File: src/rtl/csel_sub_seq_pkg.sv
// Shared FSM encoding and default geometry for the serial
// borrow-select subtractor.
package csel_sub_seq_pkg;

   localparam int DEF_WIDTH = 16;
   localparam int DEF_SLICE = 4;

   typedef enum logic [1:0] {
      ST_IDLE = 2'd0,
      ST_RUN  = 2'd1,
      ST_DONE = 2'd2
   } state_t;

endpackage

File: src/rtl/csel_sub_seq_slice.sv
// One SLICE-bit subtract stage: both borrow-in cases are rippled in
// parallel and the incoming borrow picks the result.
module sub_slice_sel #(
   parameter int SLICE = 4
) (
   input  logic [SLICE-1:0] x,
   input  logic [SLICE-1:0] y,
   input  logic             sel,
   output logic [SLICE-1:0] diff,
   output logic             bo
);

   logic [SLICE-1:0] w_d0;
   logic [SLICE-1:0] w_d1;
   logic [SLICE:0]   w_b0;
   logic [SLICE:0]   w_b1;

   always_comb begin
      w_d0 = '0;
      w_d1 = '0;
      w_b0 = '0;
      w_b1 = '0;
      w_b1[0] = 1'b1;
      for (int i = 0; i < SLICE; i++) begin
         w_d0[i]   = x[i] ^ y[i] ^ w_b0[i];
         w_b0[i+1] = (~x[i] & y[i]) | (~(x[i] ^ y[i]) & w_b0[i]);
         w_d1[i]   = x[i] ^ y[i] ^ w_b1[i];
         w_b1[i+1] = (~x[i] & y[i]) | (~(x[i] ^ y[i]) & w_b1[i]);
      end
   end

   assign diff = sel ? w_d1 : w_d0;
   assign bo   = sel ? w_b1[SLICE] : w_b0[SLICE];

endmodule

File: src/rtl/csel_sub_seq.sv
// Serial subtractor: one SLICE-wide borrow-select stage reused over
// NSLICE cycles, producing a - b - bin with borrow-out and overflow.
//
//   state   | meaning
//   --------+-------------------------------------------------
//   ST_IDLE | waiting for start; last result held on d/bout/ovf
//   ST_RUN  | one slice per edge, running borrow chains slices
//   ST_DONE | result valid, done pulse, back to idle next edge
module csel_sub_seq
   import csel_sub_seq_pkg::*;
#(
   parameter int WIDTH = DEF_WIDTH,
   parameter int SLICE = DEF_SLICE
) (
   input  logic             clk,
   input  logic             rst,
   input  logic             start,
   input  logic [WIDTH-1:0] a,
   input  logic [WIDTH-1:0] b,
   input  logic             bin,
   output logic [WIDTH-1:0] d,
   output logic             bout,
   output logic             ovf,
   output logic             busy,
   output logic             done
);

   localparam int NSLICE = WIDTH / SLICE;
   localparam int IW     = (NSLICE > 1) ? $clog2(NSLICE) : 1;

   state_t           r_state;
   state_t           w_next;
   logic [WIDTH-1:0] r_a;
   logic [WIDTH-1:0] r_b;
   logic             r_borrow;
   logic [IW-1:0]    r_idx;
   logic [SLICE-1:0] w_x;
   logic [SLICE-1:0] w_y;
   logic [SLICE-1:0] w_diff;
   logic             w_bo;
   logic             w_last;

   assign w_x    = r_a[r_idx*SLICE +: SLICE];
   assign w_y    = r_b[r_idx*SLICE +: SLICE];
   assign w_last = (r_idx == IW'(NSLICE - 1));

   sub_slice_sel #(.SLICE(SLICE)) u_slice (
      .x    (w_x),
      .y    (w_y),
      .sel  (r_borrow),
      .diff (w_diff),
      .bo   (w_bo)
   );

   always_ff @(posedge clk or posedge rst) begin
      if (rst) r_state <= ST_IDLE;
      else     r_state <= w_next;
   end

   always_comb begin
      w_next = r_state;
      busy   = 1'b0;
      done   = 1'b0;
      case (r_state)
         ST_IDLE: if (start) w_next = ST_RUN;
         ST_RUN: begin
            busy = 1'b1;
            if (w_last) w_next = ST_DONE;
         end
         ST_DONE: begin
            busy   = 1'b1;
            done   = 1'b1;
            w_next = ST_IDLE;
         end
         default: w_next = ST_IDLE;
      endcase
   end

   always_ff @(posedge clk or posedge rst) begin
      if (rst) begin
         r_a      <= '0;
         r_b      <= '0;
         r_borrow <= 1'b0;
         r_idx    <= '0;
         d        <= '0;
         bout     <= 1'b0;
         ovf      <= 1'b0;
      end else if (r_state == ST_IDLE && start) begin
         r_a      <= a;
         r_b      <= b;
         r_borrow <= bin;
         r_idx    <= '0;
      end else if (r_state == ST_RUN) begin
         d[r_idx*SLICE +: SLICE] <= w_diff;
         r_borrow <= w_bo;
         r_idx    <= r_idx + IW'(1);
         // overflow uses the MSB of the slice being written, not the stale d
         if (w_last) begin
            r_idx <= '0;
            bout  <= w_bo;
            ovf   <= (r_a[WIDTH-1] != r_b[WIDTH-1]) && (w_diff[SLICE-1] != r_a[WIDTH-1]);
         end
      end
   end

endmodule
File: config.mk
export PLATFORM = asap7
export DESIGN_NAME = csel_sub_seq
export DESIGN_NICKNAME = d
export VERILOG_FILES = /design/src/rtl/csel_sub_seq_pkg.sv /design/src/rtl/csel_sub_seq_slice.sv /design/src/rtl/csel_sub_seq.sv
export SDC_FILE = /design/constraint.sdc
export NUM_CORES = 1
export LEC_CHECK = 0
export ABC_AREA = 1
export BUFFER_PORTS_ARGS = -buffer_cell BUFx2_ASAP7_75t_R
export CORE_MARGIN = 1.2
export CORE_UTILIZATION = 56
export CORNER = TC
export DETAILED_ROUTE_END_ITERATION = 10
export PLACE_DENSITY = 0.83
export SYNTH_ARGS = -nofsm -noshare
export SYNTH_HDL_FRONTEND = slang
export SYNTH_SLANG_ARGS = --single-unit
File: constraint.sdc
# times in ps, capacitances in fF
create_clock -name clk -period 650 [get_ports clk]
set_clock_uncertainty 10 [all_clocks]
set_input_delay 97.5 -clock clk [delete_from_list [all_inputs] [get_ports clk]]
set_output_delay 97.5 -clock clk [all_outputs]
set_load 10 [all_outputs]
==> impl_metrics.ini, run 1 <==
[critical_path]
end_kind = flop
max_stage_delay_ps = 133
required_ps = 685
path_common_cell = FAx1
r2r_slack_ps = 101
rr_worst_depth = 13
worst-path-max-fanout = 13
cp_slowest_cell = DFFASRHQNx1
critPathKind = flop to flop
cp-start-kind = flop
critPathArrivalTime_ps = 584
path_cells = NOR2x1 > INVx2 > OAI22x1 > AO221x1 > FAx1 > INVx1 > FAx1 > INVx1 > FAx1 > BUFx3 > OR3x1 > NAND2x1 > OA22x2

[cts]
holdBufCountCts = 0
cts_root_buf = BUFx2
cts_tree = built
cts_buffers = 5
cts_setup_buffers = 0
clk_pin_slew_worst_paths_ps = 48
clk_latency_ps = 59
clockBufferDepth = 2
numClockSinks = 55
cts_resized = 0
htreeDepth = 2

[yosys]
ys_seq_elements = 55
synthCells = 295
yosys_warnings = 1
synthArstFlopShare_pct = 100.0
syn_area_per_cell_um2 = 0.1419
syn_area_um2 = 41.87
ys_types = 27
yosys_most_used_dff = DFFASRHQNx1
yosysSeqAreaShare_pct = 49.79

[floorplan]
die_h_um = 11.05
start_util_pct = 58.27
dieArea_um2 = 122.0
ios = 56
fp.coreArea_um2 = 71.86
row_count = 31
die_x_um = 11.05

[placement]
gp_congestion = 0.5554
io_buffers = 55
dp_worst_setup_slack_ps = 111.2
dp_hpwl_um = 532.5

[timing]
tightest_slew_ps = 232.4
rsz0062_at_grt = false
min_period_over_period_pct = 84.49
finalHoldViolCount = 0
setup_viol = 0
drv_slew = 0
setup_slack_ps = 100.8
max_freq_mhz = 1821
slew_headroom_pct = 27.36
setup_tns_ps = 0
layout_min_cycle_time_ps = 549.2

[routing]
via_per_inst = 5.942
drt_first_pass_iters = 2
wl_um = 699
vias = 2763
drt_iter0_markers = 97
ant_nets = 0
drc = 0
wire_per_inst_um = 1.503

[grt]
grt_max_degree = 68
grt_pass1_vias = 2648
grt_first_pass_wirelength_um = 1181
grt-ovfl-total = 0
grt_use_total_pct = 7.313

[finish]
seqCellArea_um2 = 20.85
fill_cells = 401
insertedDiodeCount = 0
multi_input_area_um2 = 17.16
nets = 441
final_util_pct = 69.37
area_growth_syn_to_layout_pct = 19.05
layout-drive-gt1-share_pct = 22.08

[power_and_ir_drop]
cellPowerDensity_nw_per_um2 = 13480
p_clk_share_pct = 7.6
switching_share_pct = 48.06
p_seq_share_pct = 31.7
peakVddDrop_v = 0.003622
power_switching_uw = 323.0
power.internal_uw = 349.1
combPwrFrac_pct = 60.7
leakage_uw = 0.02913

[worst_hold_path]
hold_path.class = primary input to flop
whs_path_depth = 2

[run_status]
status = finished clean

[run]
cap_violations = 0
routing by layer:
metal	wire, um	vias to the layer above	share of wire [%]	GRT usage [%]
M1	-	1079	-	-
M2	256	1473	37	16.88
M4	73	33	10	2.582
M7	0	-	0	0
M6	0	0	0	0
M5	33	0	4.7	2.572
M3	336	178	48	14.02
logic make-up after synthesis:
family | share of synthesized area (%)
other | 0.1045
DFF | 49.79
AOI/OAI and AO/OA | 19.12
buffers and inverters | 9.123
adders and majority gates | 1.462
and+or+nand+nor | 20.40
Yosys cell counts (2+ instances only):
cell,n,area (um^2)
DFFASRHQNx1,55,20.85
NOR2x1,54,4.724
INVx1,51,2.231
AO21x1,47,4.112
AND3x1,11,0.9623
NAND2x1,11,0.9623
AOI21x1,10,1.166
BUFx2,7,0.5103
AND2x4,5,0.7290
NOR2x2,5,0.7290
AO221x1,4,0.5832
AOI22x1,4,0.5832
INVx2,4,0.2333
OAI21x1,4,0.4666
FAx1,3,0.6124
OA21x2,3,0.3062
OR3x1,3,0.2624
AO22x1,2,0.2624
BUFx12f,2,0.5249
BUFx3,2,0.1750
OA211x2,2,0.2333
final cells by class:
| cell class | count | share of cell area (%) |
|---|---|---|
| Multi-Input combinational cell | 172 | 34.43 |
| Sequential cell | 55 | 41.83 |
| Clock buffer | 7 | 1.492 |
| Timing Repair Buffer | 57 | 8.394 |
| Tap cell | 62 | 3.627 |
| Inverter | 56 | 5.265 |
| Tie cell | 55 | 4.826 |
| Clock inverter | 1 | 0.1462 |
worst max-delay path, delay by kind of cell (launching register included):
kind	cells	cell delay [ps]
AO/OA/AOI/OAI	3	76
adder cells (fa/ha/maj)	3	89
flip-flops	1	133
AND/OR/NAND/NOR	3	129
buffers and inverters	4	93
power groups by stage:
stage	Sequential [uW]	Combinational [uW]	Clock [uW]
detailed placement	217	408	0
finish	213	408	51.3
CTS	213	409	51.6
global route	217	427	54.3
floorplan	205	367	0
global placement	217	403	0
sequential cells by signal, summed over array words and instances, names as in the netlist:
register and flops:
r_state 2, d 16, ovf 1, r_a 16, r_b 16, bout 1, r_idx 2, r_borrow 1
through the flow:
step / std cells / total power (uW) / hold WS (ps) / area [um^2]
2_1_floorplan: 349 / 572.1 / 63.75 / 44.24
3_3_place_gp: 457 / 620.1 / 59.91 / 49.03
3_5_place_dp: 457 / 625.0 / 59.98 / 49.03
4_1_cts: 465 / 673.6 / 37.32 / 49.85
5_1_grt: 465 / 698.7 / 34.79 / 49.85
6_report: 465 / 672.1 / 37.85 / 49.85
placed cells by master (no fill, tap or decap), types with 2 or more instances in the layout:
master        n
INVx2         5
AO22x1        2
OA211x2       2
AO221x1       4
NAND2x1      11
DFFASRHQNx1  55
FAx1          3
AND2x4        5
AND3x1       11
INVx1        50
AOI21x1      10
NOR2x2        5
OR3x1         3
BUFx3         2
BUFx2        60
OA21x2        3
OAI21x1       4
TIEHIx1      55
NOR2x1       54
AOI22x1       4
AO21x1       47
final timing paths:
| kind | startpoint | endpoint |
|---|---|---|
| worst max-delay path | r_idx[0] | ovf |
| worst min-delay path | b[4] | r_b[4] |
| worst max register to register | r_idx[0] | ovf |
| worst min register to register | d[8] | d[8] |
| max in group asynchronous | rst | r_a[7] |
| min in group asynchronous | rst | r_b[15] |
No activity file was read; power rests on OpenSTA's default activity.
==> inputs of run 2 (changes only) <==
clock period = 530 ps   (was 650 ps; I/O delays follow)
==> impl_metrics.ini, run 2 (synthesis results as in run 1) <==
[cts]
clk_pin_slew_worst_paths_ps = 47
htreeDepth = 2
cts_resized = 0
holdBufCountCts = 0
cts_buffers = 5
cts_setup_buffers = 0
numClockSinks = 55
clockBufferDepth = 2
cts_root_buf = BUFx2
cts_tree = built
clk_latency_ps = 59

[timing]
rsz0062_at_grt = false
drv_slew = 0
max_freq_mhz = 2034
finalHoldViolCount = 0
holdWs_ps = 20.70
setup_viol = 0
tightest_slew_ps = 241.1
setup_tns_ps = 0
min_period_over_period_pct = 92.75
layout_min_cycle_time_ps = 491.6
slew_headroom_pct = 24.65

[power_and_ir_drop]
leakage_uw = 0.02947
cellPowerDensity_nw_per_um2 = 16470
p_seq_share_pct = 31.1
switching_share_pct = 48.22
power_switching_uw = 397.7
combPwrFrac_pct = 61.9
p_clk_share_pct = 6.9
power.internal_uw = 427.1
peakVddDrop_v = 0.004182

[finish]
finish.instance_area_um2 = 50.07
final_util_pct = 69.67
seqCellArea_um2 = 20.85
layout_common_cells = 62 x BUFx2, 55 x DFFASRHQNx1, 55 x TIEHIx1
area_growth_syn_to_layout_pct = 19.57
layout-drive-gt1-share_pct = 22.66
insertedDiodeCount = 0
multi_input_area_um2 = 17.16
nets = 444
final_common_cell = BUFx2
largestRegisters = d: 16 flops, r_a: 16 flops, r_b: 16 flops
fill_cells = 411

[critical_path]
required_ps = 562
cp-start-kind = flop
path_depth = 12
r2r_slack_ps = 38
critPathKind = flop to flop
critPathArrivalTime_ps = 524
cp_slowest_cell = DFFASRHQNx1
end_kind = flop
path_common_cell = FAx1
crit_buf_inv = 4
max_stage_delay_ps = 114
critPathTopFamily = flip-flops
crit_path_end = ovf
reg2reg_from = r_idx[1]
cp-startpoint = r_idx[1]
rr_worst_depth = 12
r2r-end = ovf
path_cells = NOR2x1 > INVx2 > OAI22x1 > AO221x1 > FAx1 > INVx1 > FAx1 > INVx1 > FAx1 > BUFx3 > AND3x1 > OA22x2
worst-path-max-fanout = 7

[floorplan]
fp.coreArea_um2 = 71.86
dieArea_um2 = 122.0
die_x_um = 11.05
ios = 56
start_util_pct = 58.27
die_h_um = 11.05
row_count = 31

[placement]
io_buffers = 55
dp_hpwl_um = 553.2
gp_congestion = 0.5427
placed_area_um2 = 49.35

[routing]
drt_iter0_markers = 35
ant_nets = 0
via_per_inst = 5.778
vias = 2704
drc = 0
wire_per_inst_um = 1.528
wl_um = 715
drt_first_pass_iters = 4

[run_status]
status = finished clean

[run]
cap_violations = 0

[grt]
grt_pass1_vias = 2659
grt-ovfl-total = 0
grt_max_degree = 68
grt_use_total_pct = 7.330
grt_first_pass_wirelength_um = 1181

[worst_hold_path]
hold_path.class = primary input to flop
## run 2: changes by cell type in the layout (fill, tap and decap cells not counted)
cell,delta
BUFx2,+2
BUFx3,+2
BUFx6f,+1
BUFx8,-1
INVx3,-1
## run 2: layout make-up
| type | count | share of cell area, % |
|---|---|---|
| inverter | 56 | 5.242 |
| tap | 62 | 3.611 |
| tie | 55 | 4.805 |
| clock buffer | 8 | 1.427 |
| multi-input combinational | 172 | 34.27 |
| sequential | 55 | 41.64 |
| timing repair buffer | 60 | 8.998 |
## run 2: power by group through the flow
stage | Clock, uW | Sequential [uW] | Combinational, uW
after floorplan | 0 | 252 | 450
after global placement | 0 | 261 | 504
after detailed placement | 0 | 262 | 510
after CTS | 57.7 | 257 | 512
after global routing | 60.4 | 261 | 534
final | 57.3 | 257 | 511
## run 2: through the flow
step	setup slack (ps)	cells	power [uW]
4_1_cts	39.06	468	826.3
3_3_place_gp	54.08	460	765.0
3_5_place_dp	47.81	460	772.0
6_report	38.40	468	824.8
2_1_floorplan	42.35	349	701.6
5_1_grt	20.16	468	855.3
## run 2: metal layers
metal  wire length, um  vias up  GRT usage [%]
M7                   0        -              0
M5                  32        0          2.876
M2                 254     1429          16.23
M3                 357      153          14.87
M1                   -     1085              -
M4                  70       37          1.961
M6                   0        0              0
## run 2: worst register-to-register path, delay by kind of cell (launching register included)
family / cells / stage delay, ps
DFF: 1 / 114
adders and majority gates: 3 / 96
buffers and inverters: 4 / 93
and+or+nand+nor: 2 / 89
AOI/OAI and AO/OA: 3 / 75
## run 2: worst min path at each step
stage	start	end	slack, ps	cells past startpoint
after floorplan	r_a[5]	r_a[5]	64	2
after global placement	d[4]	d[4]	60	3
after detailed placement	bout	bout	60	2
after CTS	b[13]	r_b[13]	21	2
after global routing	b[13]	r_b[13]	18	2
final	a[11]	r_a[11]	21	2
==> inputs of run 3 (changes only) <==
PLACE_DENSITY = 0.82   (was 0.83)
SYNTH_HIERARCHICAL = 1   (was not set)
SYNTH_MINIMUM_KEEP_SIZE = 0   (was not set)
==> impl_metrics.ini, run 3 <==
[grt]
use_m2_pct = 16.06
grt_pass1_vias = 2689
grt_first_pass_wirelength_um = 1218
grt_use_total_pct = 7.293
grt_max_degree = 56
grt-ovfl-total = 0
busiest_layer = M2
grt_use_m3_pct = 14.44
gr-usage-m4_pct = 2.682

[cts]
htreeDepth = 2
clk_latency_ps = 58
cts_resized = 0
cts_buffers = 5
cts_tree = built
clk_pin_slew_worst_paths_ps = 46
cts_setup_buffers = 0
clockBufferDepth = 2
cts_root_buf = BUFx2
holdBufCountCts = 0
numClockSinks = 55

[run]
cap_violations = 0

[critical_path]
max_stage_delay_ps = 86
cp_slowest_cell = DFFASRHQNx1
critPathArrivalTime_ps = 500
end_kind = flop
cp-start-kind = flop
reg2reg_from = r_idx[1]
worst-path-max-fanout = 8
cp-startpoint = r_idx[1]
path_cells = NOR2x1 > AOI22x1 > NAND2x1 > INVx1 > MAJx3 > FAx1 > INVx1 > FAx1 > INVx1 > FAx1 > BUFx3 > NAND2x1 > NOR2x1 > NOR2x1 > AOI21x1
critPathKind = flop to flop
required_ps = 559

[timing]
slew_headroom_pct = 19.89
max_freq_mhz = 2122
drv_slew = 0
min_period_over_period_pct = 88.90
tightest_slew_ps = 256.4
setup_tns_ps = 0
setup_viol = 0
rsz0062_at_grt = false
finalHoldViolCount = 0
layout_min_cycle_time_ps = 471.2

[worst_hold_path]
hold_path.class = primary input to flop
min_from = b[3]

[finish]
nets = 456
layout-drive-gt1-share_pct = 20.10
area_growth_syn_to_layout_pct = 17.91
layout_common_cells = 69 x NAND2x1, 61 x BUFx2, 60 x INVx1
final_common_cell = NAND2x1
insertedDiodeCount = 0
fill_cells = 445
finish.instance_area_um2 = 52.60
largestRegisters = d: 16 flops, r_a: 16 flops, r_b: 16 flops
seqCellArea_um2 = 20.85
multi_input_area_um2 = 19.07

[power_and_ir_drop]
leakage_uw = 0.03097
peakVddDrop_v = 0.005586
cellPowerDensity_nw_per_um2 = 16500

[yosys]
synth_top_area_share_pct = 46.73
yosys_most_used_dff = DFFASRHQNx1
yosys_warnings = 33
yosysSeqAreaShare_pct = 46.73
syn_area_per_cell_um2 = 0.1449
yosys.area.top_type = DFFASRHQNx1
ys_seq_elements = 55
ys_types = 23
syn_area_um2 = 44.62
netlist_top_cells_area = DFFASRHQNx1 47%, NAND2x1 14%, OAI21x1 8.6%, INVx1 6.0%, AOI22x1 5.2%
synthArstFlopShare_pct = 100.0
synth_commonest_cells = 69 x NAND2x1, 61 x INVx1, 55 x DFFASRHQNx1, 33 x OAI21x1, 19 x AO21x1
yosysMostFrequentCell = NAND2x1
synthCells = 308

[floorplan]
ios = 56
fp.coreArea_um2 = 76.52
die_h_um = 11.33
die_x_um = 11.33
start_util_pct = 58.31
row_count = 32
dieArea_um2 = 128.3

[placement]
io_buffers = 55
dp_hpwl_um = 567
gp_congestion = 0.5388
placed_area_um2 = 51.82

[routing]
drc = 0
via_per_inst = 5.730
wire_per_inst_um = 1.461
vias = 2762
drt_iter0_markers = 96
wl_um = 704
ant_nets = 0
drt_first_pass_iters = 2

[run_status]
status = finished clean
## run 3: cell count changes in the layout (fill, tap and decap cells not counted), moves of 10 or more
cell,previous run,this run
AOI22x1,4,16
AO21x1,47,19
NAND3x1,0,13
AND3x1,11,0
NAND2x1,11,69
INVx1,50,60
NOR2x1,54,5
OAI21x1,4,33
## run 3: cell families after synthesis
family / after synthesis / synth area share, %
and+or+nand+nor: 96 / 21.90
buffers and inverters: 79 / 10.42
AOI/OAI and AO/OA: 71 / 18.37
DFF: 55 / 46.73
adders and majority gates: 4 / 1.699
xor gates and xnor gates: 2 / 0.7843
other: 1 / 0.09804
## run 3: per-layer routing
metal  wire length (um)  vias to the layer above  share of wire, %
M1                    -                     1101                 -
M2                  255                     1489                36
M3                  345                      140                49
M4                   69                       32               9.8
M5                   33                        0               4.7
M6                    0                        0                 0
M7                    0                        -                 0
## run 3: power breakdown
group | switching (uW) | total, uW | internal (uW)
logic | 367 | 556 | 189
clock network | 35.7 | 59.8 | 24.1
registers | 46.9 | 252 | 205
## run 3: cell type report
cell class                      count  share of cell area (%)
Inverter                           64                   5.432
Clock buffer                        8                   1.497
Tie cell                           55                   4.573
Timing Repair Buffer               63                   9.063
Tap cell                           64                   3.548
Multi-Input combinational cell    173                   36.25
Sequential cell                    55                   39.63
## run 3: worst paths after layout
| kind | to | slack [ps] | cells past startpoint |
|---|---|---|---|
| setup / recovery | ovf | 59 | 15 |
| hold / removal | r_b[3] | 23 | 3 |
| setup reg to reg | ovf | 59 | 15 |
| hold reg to reg | r_a[10] | 44 | 1 |
| max in group asynchronous | d[1] | 393 | 2 |
| min in group asynchronous | r_a[11] | 52 | 2 |
## run 3: stage by stage
| step | utilization (%) | cells | total power [uW] | hold slack (ps) | setup slack [ps] |
|---|---|---|---|---|---|
| finish | 68.75 | 482 | 867.9 | 22.85 | 58.85 |
| global route | 68.75 | 482 | 904.4 | 19.71 | 37.88 |
| CTS | 68.75 | 482 | 873.1 | 22.03 | 56.54 |
| detailed placement | 67.72 | 474 | 816.1 | 47.00 | 64.50 |
| global placement | 67.72 | 474 | 809.0 | 46.61 | 74.17 |
| floorplan | - | 362 | 737.5 | 44.79 | 65.93 |
## run 3: critical path, delay by kind of cell, from the launching register on
kind	cells	cell delay, ps
AOI/OAI and AO/OA	2	39
adders and majority gates	4	115
and+or+nand+nor	5	122
buffers and inverters	4	79
DFF	1	86
